<file path="config.mk">
export PLATFORM = ihp-sg13g2
export DESIGN_NAME = instr_encoder_loader
export DESIGN_NICKNAME = d
export VERILOG_FILES = /design/src/rtl/instr_encoder_loader_pkg.sv /design/src/rtl/instr_field_packer.sv /design/src/rtl/instr_encoder_loader.sv
export SDC_FILE = /design/constraint.sdc
export NUM_CORES = 1
export LEC_CHECK = 0
export BUFFER_PORTS_ARGS = -buffer_cell sg13g2_buf_2
export CAP_MARGIN = 20
export CORE_UTILIZATION = 50
export CTS_BUF_LIST = sg13g2_buf_2
export DETAILED_ROUTE_END_ITERATION = 16
export HOLD_SLACK_MARGIN = 0.05
export PLACE_DENSITY = 0.78
export SYNTH_ARGS = -nofsm -noshare
export SYNTH_HDL_FRONTEND = slang
export SYNTH_SLANG_ARGS = --single-unit
</file>
<file path="constraint.sdc">
create_clock -name clk -period 1.7 [get_ports clk]
set_clock_uncertainty 0.2 [all_clocks]
set_input_delay 0.34 -clock clk [delete_from_list [all_inputs] [get_ports clk]]
set_output_delay 0.34 -clock clk [all_outputs]
set_load 0.01 [all_outputs]
</file>
<file path="src/rtl/instr_encoder_loader_pkg.sv">
// Shared constants for the 16-bit instruction format and the loader FSM.
// The decoder uses the same field positions, so a word built here decodes back to its fields.
package instr_encoder_loader_pkg;

    // Field widths
    localparam int unsigned OPC_W   = 4;
    localparam int unsigned REG_W   = 2;
    localparam int unsigned IMM_W   = 8;
    localparam int unsigned INSTR_W = 16;

    // Field bit positions
    localparam int unsigned OPC_HI = 15;
    localparam int unsigned RD_LO  = 10;
    localparam int unsigned R1_LO  = 8;
    localparam int unsigned R2_LO  = 6;

    // Format select
    localparam logic FMT_R = 1'b0;
    localparam logic FMT_I = 1'b1;

    typedef enum logic [1:0] {
        StIdle,
        StLoad,
        StDone,
        StErr
    } load_state_e;

endpackage

</file>
<file path="src/rtl/instr_field_packer.sv">
// Combinational packer: format plus decoded fields -> 16-bit instruction word.
// Exact inverse of the instruction decoder.
module instr_field_packer
    import instr_encoder_loader_pkg::*;
(
    input  logic               fmt,
    input  logic [OPC_W-1:0]   opcode,
    input  logic [REG_W-1:0]   rd,
    input  logic [REG_W-1:0]   r1,
    input  logic [REG_W-1:0]   r2,
    input  logic [IMM_W-1:0]   imm,
    output logic [INSTR_W-1:0] word
);

    // Place common fields, then either r2 (low six bits zero) or the immediate
    always_comb begin
        word                   = '0;
        word[OPC_HI -: OPC_W]  = opcode;
        word[RD_LO +: REG_W]   = rd;
        word[R1_LO +: REG_W]   = r1;
        if (fmt == FMT_I) begin
            word[IMM_W-1:0] = imm;
        end else begin
            word[R2_LO +: REG_W] = r2;
        end
    end

endmodule

</file>
<file path="src/rtl/instr_encoder_loader.sv">
// Program loader: accepts decoded field bundles, packs them into instruction words and
// writes them to instruction RAM at consecutive addresses from a programmable base.
module instr_encoder_loader
    import instr_encoder_loader_pkg::*;
#(
    parameter int unsigned ADDR_W = 8,
    parameter int unsigned DEPTH  = 256
) (
    input  logic                clk,
    input  logic                rst,
    input  logic                start,
    input  logic [ADDR_W-1:0]   base_addr,
    input  logic [ADDR_W:0]     length,
    input  logic                abort,
    input  logic                in_valid,
    output logic                in_ready,
    input  logic                in_fmt,
    input  logic [OPC_W-1:0]    in_opcode,
    input  logic [REG_W-1:0]    in_rd,
    input  logic [REG_W-1:0]    in_r1,
    input  logic [REG_W-1:0]    in_r2,
    input  logic [IMM_W-1:0]    in_imm,
    output logic                mem_we,
    output logic [ADDR_W-1:0]   mem_addr,
    output logic [INSTR_W-1:0]  mem_wdata,
    output logic                busy,
    output logic                done,
    output logic                error,
    output logic [INSTR_W-1:0]  checksum
);

    localparam logic [ADDR_W-1:0] LAST_ADDR = ADDR_W'(DEPTH - 1);
    localparam logic [ADDR_W:0]   CNT_ONE   = (ADDR_W + 1)'(1);
    localparam logic [ADDR_W-1:0] ADDR_ONE  = ADDR_W'(1);

    load_state_e          state_q;
    logic [ADDR_W-1:0]    addr_q;
    logic [ADDR_W:0]      count_q;
    logic [ADDR_W:0]      len_q;
    logic [INSTR_W-1:0]   word;
    logic                 accept;
    logic                 last_word;
    logic                 at_top;

    instr_field_packer u_packer (
        .fmt    (in_fmt),
        .opcode (in_opcode),
        .rd     (in_rd),
        .r1     (in_r1),
        .r2     (in_r2),
        .imm    (in_imm),
        .word   (word)
    );

    // Handshake and per-accept decode
    always_comb begin
        in_ready  = (state_q == StLoad) && !abort;
        accept    = in_valid && in_ready;
        last_word = (count_q + CNT_ONE) == len_q;
        at_top    = addr_q == LAST_ADDR;
        busy      = (state_q == StLoad) || (state_q == StDone);
    end

    // Load FSM with registered write port, done/error flags and running checksum
    always_ff @(posedge clk) begin
        if (rst) begin
            state_q   <= StIdle;
            addr_q    <= '0;
            count_q   <= '0;
            len_q     <= '0;
            mem_we    <= 1'b0;
            mem_addr  <= '0;
            mem_wdata <= '0;
            done      <= 1'b0;
            error     <= 1'b0;
            checksum  <= '0;
        end else begin
            mem_we <= 1'b0;
            done   <= 1'b0;
            case (state_q)
                StIdle, StErr: begin
                    if (start) begin
                        error    <= 1'b0;
                        checksum <= '0;
                        addr_q   <= base_addr;
                        count_q  <= '0;
                        len_q    <= length;
                        if (length == '0) begin
                            // Empty load completes immediately
                            done    <= 1'b1;
                            state_q <= StIdle;
                        end else begin
                            state_q <= StLoad;
                        end
                    end
                end
                StLoad: begin
                    if (abort) begin
                        state_q <= StIdle;
                    end else if (accept) begin
                        mem_we    <= 1'b1;
                        mem_addr  <= addr_q;
                        mem_wdata <= word;
                        checksum  <= checksum ^ word;
                        addr_q    <= addr_q + ADDR_ONE;
                        count_q   <= count_q + CNT_ONE;
                        if (last_word) begin
                            done    <= 1'b1;
                            state_q <= StDone;
                        end else if (at_top) begin
                            // Top of memory reached with words still owed: stop, never wrap
                            error   <= 1'b1;
                            state_q <= StErr;
                        end
                    end
                end
                StDone: begin
                    state_q <= StIdle;
                end
                default: begin
                    state_q <= StIdle;
                end
            endcase
        end
    end

endmodule

</file>
Yosys cells after proc, flatten, opt, wreduce, memory -nomap -nowiden
Cells that the tools add are included.
- flip-flop bits (word level): 71
- bits of input ports: 41
- output and inout bits: 45
- word-level logic and storage cells: 75
- add/subtract/negate cells: 2
- equal/unequal tests: 12
- muxes and demuxes: 34
- bitwise logic cells: 3
- reduce and logical (&&, ||, !) cells: 14
- operator list (cell ; count):
    16-bit two-way mux ; 3
    16-bit one-hot mux with 2 select lines ; 1
    9-bit two-way mux ; 3
    8-bit two-way mux ; 3
    9-bit one-hot mux with 2 select lines ; 1
    8-bit one-hot mux with 2 select lines ; 1
    16-bit bitwise XOR ; 1
    1-bit two-way mux ; 12
    2-bit two-way mux ; 6
    2-bit inequality test, second input constant ; 5
    9-bit by 1-bit adder with 9-bit output, second input constant ; 1
    9-bit equality test ; 1
    9-bit zero test ; 1
    8-bit by 1-bit adder with 8-bit output, second input constant ; 1
    8-bit equality test, second input constant ; 1
    6-bit two-way mux ; 1
    2-bit one-hot mux with 3 select lines ; 1
    3-bit AND reduction ; 2
    6-bit AND reduction ; 1
    2-bit equality test, second input constant ; 2
    4-bit inequality test, second input constant ; 1
    1-bit one-hot mux with 2 select lines ; 2
    4-bit AND reduction ; 1
    3-bit inequality test, second input constant ; 1
    other kinds (10) ; 12

Logic depth before layout (Yosys ltp)
- depth after elaboration: 6
- mapped depth: 8
- depth with buffers taken out: 6

By module
A second synthesis with hierarchy kept.
- cell total of the unflattened synthesis: 426
- area total of the unflattened synthesis: 6725.5 um^2
- by module, submodules not included (module ; instances ; cells an instance ; area each (um^2) ; seq. area each (um^2)):
    instr_encoder_loader ; 1 ; 410 ; 6576.7 ; 3478.2
    instr_field_packer ; 1 ; 16 ; 148.8 ; 0.0

Worst setup path before layout
OpenSTA, ideal clock, no wires.
- path kind: reg2reg
- start: reg count_q[2]
- end: reg state_q[1]
- setup time: 0.138 ns
- arrival time: 1.113 ns
- required time: 1.362 ns
- slack: 0.249 ns
- stages on the path, launching flop included: 8
- path buffers: 1
- clock period less this slack: 1.451 ns
- cell sequence: dfrbpq_1 -> and4_1 -> buf_2 -> nand4_1 -> nor4_1 -> nand3b_1 -> nand3_1 -> a221oi_1
- cells in the longest elaborated chain, start to end: 6
- RTL lines (element ; RTL line ; text):
    start, declared ; instr_encoder_loader.sv:38 ; logic [ADDR_W:0] count_q;
    start signal, assigned ; instr_encoder_loader.sv:106 ; count_q <= count_q + CNT_ONE;
    9-bit by 1-bit adder with 9-bit output (*) ; instr_encoder_loader.sv:59 ; last_word = (count_q + CNT_ONE) == len_q;
    9-bit equality test (*) ; instr_encoder_loader.sv:59 ;
    2-bit two-way mux ; instr_encoder_loader.sv:107 ; if (last_word) begin
    2-bit two-way mux ; instr_encoder_loader.sv:100 ; end else if (accept) begin
    2-bit two-way mux ; instr_encoder_loader.sv:98 ; if (abort) begin
    2-bit one-hot mux with 3 select lines ; instr_encoder_loader.sv:80 ; case (state_q)
    end signal, assigned ; instr_encoder_loader.sv:99 ; state_q <= StIdle;
    end signal, assigned ; instr_encoder_loader.sv:109 ; state_q <= StDone;
    end signal, assigned ; instr_encoder_loader.sv:113 ; state_q <= StErr;
    end, declared ; instr_encoder_loader.sv:36 ; load_state_e state_q;
Mark *: on every way between the ends. The rest lies on a longest branch, timed or not. The select of a mux whose other input is x is not followed.
A chain may end at the register's enable or synchronous reset.

Worst setup path after layout
- start: reg count_q[2]
- end: reg error
- cells in the longest elaborated chain, start to end: 4
- RTL lines (element ; RTL line ; text):
    9-bit by 1-bit adder with 9-bit output ; instr_encoder_loader.sv:59 ;
    9-bit equality test ; instr_encoder_loader.sv:59 ;
    2-bit inequality test (no line) ; -- ;
    6-bit AND reduction (no line) ; -- ;
    end signal, assigned ; instr_encoder_loader.sv:75 ; error <= 1'b0;
    end signal, assigned ; instr_encoder_loader.sv:83 ; error <= 1'b0;
    end signal, assigned ; instr_encoder_loader.sv:112 ; error <= 1'b1;
    end, declared ; instr_encoder_loader.sv:28 ; output logic error,
No other way between the ends.

==> results.yml <==
place:
  port_buffers: 85
  dp_hpwl_um: 10500
  numPlacedInstances: 590
  gp_congestion: 0.511
floorplan:
  num_rows: 30
  core_region_area_mm2: 0.0130
  dieWidth_um: 150
  initial_core_util_pct: 50.9
  dieArea_mm2: 0.0225
  fp.dieH_um: 150
  taps: 0
  io_pins: 86
cells_and_area:
  final-seq-area_mm2: 0.00348
  antennaDiodeCount: 0
  num-nets-final: 680
  final_util_pct: 66.8
  area_growth_syn_to_layout_pct: 31.3
  drive_gt1_share_pct: 18.0
  final_cells: 646
  multi_input_area_mm2: 0.00283
  final.fill_count: 656
drt:
  vias: 3440
  wl_um: 13800
  drc: 0
  drtIter0Drc: 279
  vias_per_cell: 5.33
  ant_nets: 0
  post_drt_wl_per_cell_um: 21.3
  drt-pass1-iter-count: 4
worst_setup_path:
  worstPathCellList: "and4_2 > nand4_1 > nor4_1 > nand3b_1 > nand3_1 > buf_1 > a21o_1"
  cp_max_fo: 6
  cp.required_ps: 1720
  cp.arrival_ps: 1630
  start_kind: "flip-flop"
  slowest_stage: "dfrbpq_1"
  reg2regPathDepth: 7
  path_class: "flip-flop to flip-flop"
  end_kind: "flip-flop"
  path_delay_family: "simple AND/OR/NAND/NOR gates"
  cpPeakStageDelay_ps: 240
  cp.depth: 7
  worst-path-buf-inv: 1
power:
  finalPower_mw: 3.32
  power.density_mw_per_mm2: 382
  p_leak_nw: 314
  ir_worst_vdd_mv: 6.81
synthesis:
  synth_area_leader_cell: "dfrbpq_1"
  ys_top_cells_by_area: "dfrbpq_1 (53%), nand2_1 (8.6%), a21oi_1 (6.6%)"
  synth_warnings: 1
  synth_flop_cell: "dfrbpq_1"
  ys_types: 30
  synthDominantCellAreaShare_pct: 52.6
  ys_ff_latch: 71
  netlist_area_mm2: 0.00662
  ys_seq_area_share_pct: 52.6
  synthCells: 419
  syn_area_per_cell_um2: 15.8
sta:
  finalMaxSlewViolations: 0
  slew_headroom_pct: 92.0
  finalCriticalPeriod_ps: 1610
  hold_viol: 0
  fmax_ghz: 0.622
  setup_viol: 0
  setup_tns_ps: 0
  hold_ws_ps: 101
  finalCritPeriodShare_pct: 94.6
  worst_pin_slew_ps: 200
  drv_fanout: 1
  rsz0062_at_grt: "false"
worst_hold_path:
  hold_class: "input port to flip-flop"
  min_path_cells: 3
run:
  drv_cap: 0
grt:
  grt_pass1_vias: 3305
  grt_pass1_wl_um: 21100
  overflow: 0
  grtUsageTotal_pct: 8.33
  grt_max_degree: 17
  antenna_found_initial: 0
clock_network:
  clk_latency_ps: 320
  cts_buffer_depth: 2
  cts.sinks: 71
  cts_buffers: 17
  root_buffer: "buf_2"
  cts_tree: "built"
  cts_max_level: 4
  path_clk_slew_ps: 70
status:
  status: "complete, but fails checks"
  violations: "fanout limit"
flip-flops by register name, indices dropped and copies added (netlist names), 2 cells and up:
signal / cells
state_q: 2
checksum: 16
len_q: 9
mem_addr: 8
mem_wdata: 16
addr_q: 8
count_q: 9
metrics by stage:
stage          worst slack (ps)  cell area, µm²
6_report                   91.1            8690
5_1_grt                    6.80            8690
4_1_cts                    61.5            8640
3_5_place_dp               78.4            8030
3_3_place_gp                172            8030
2_1_floorplan               249            7130
cells in the final DEF, fill, tap and decap left out, types with 18 or more instances in the layout:
cell,count
dfrbpq_1,69
buf_1,37
inv_1,25
a21oi_1,48
nand3_1,18
tiehi,71
dlygate4sd3_1,26
buf_2,110
nor2_1,46
nand2_1,78
synth_stat cells, types with 2 or more instances:
master / n
nand2_1: 78
dfrbpq_1: 71
a21oi_1: 48
nor2_1: 46
buf_1: 23
nand3_1: 18
xor2_1: 17
inv_1: 16
o21ai_1: 16
a22oi_1: 14
nor3_1: 9
nand2b_1: 8
nor2b_1: 8
a221oi_1: 5
nand4_1: 5
xnor2_1: 5
a21o_1: 4
and3_1: 4
and4_1: 4
nand3b_1: 4
and2_1: 3
mux2_1: 3
buf_2: 2
nor4_1: 2
tightest hold or removal path: cells and delay by family:
family | cells | cell delay, ps
buf+inv | 1 | 60
compound gates | 2 | 180
path summary, 6_finish.rpt:
check,to,start,slack (ps)
worst min-delay path,addr_q[5],base_addr[5],100
worst min register to register,mem_addr[3],mem_addr[3],100
worst max register to register,error,count_q[2],90
worst max-delay path,error,count_q[2],90
kinds of logic after synthesis:
logic type	share of synthesized area, %
XOR/XNOR	4.82
multiplexers	0.822
other	0.110
AO/OA/AOI/OAI	12.9
flip-flops	52.6
buffers and inverters	4.69
AND/OR/NAND/NOR	24.1
power by group:
group          total (mW)  internal (mW)  switching (mW)
registers            2.36           2.32          0.0330
clock network       0.599          0.210           0.388
logic               0.367          0.173           0.194
metal layers:
| metal | track usage [%] | wire length (µm) |
|---|---|---|
| Metal3 | 11.2 | 5160 |
| Metal5 | 0 | 0 |
| Metal4 | 0.164 | 533 |
| Metal2 | 23.4 | 8050 |
final cells by class:
type	count	share of cell area, %
Timing Repair Buffer	158	18.1
Clock buffer	17	1.78
Inverter	16	1.00
Clock inverter	9	0.564
Multi-Input combinational cell	304	32.5
Tie cell	71	5.93
Sequential cell	71	40.1
repair_timing:
action	4_1_cts	5_1_grt
hold endpoints to repair	33	1
endpoints found under the setup margin	0	3
setup buffers	0	4
hold buffers	25	1
gates resized for setup	0	3
Note: power is estimated with default switching activity, not from simulation.
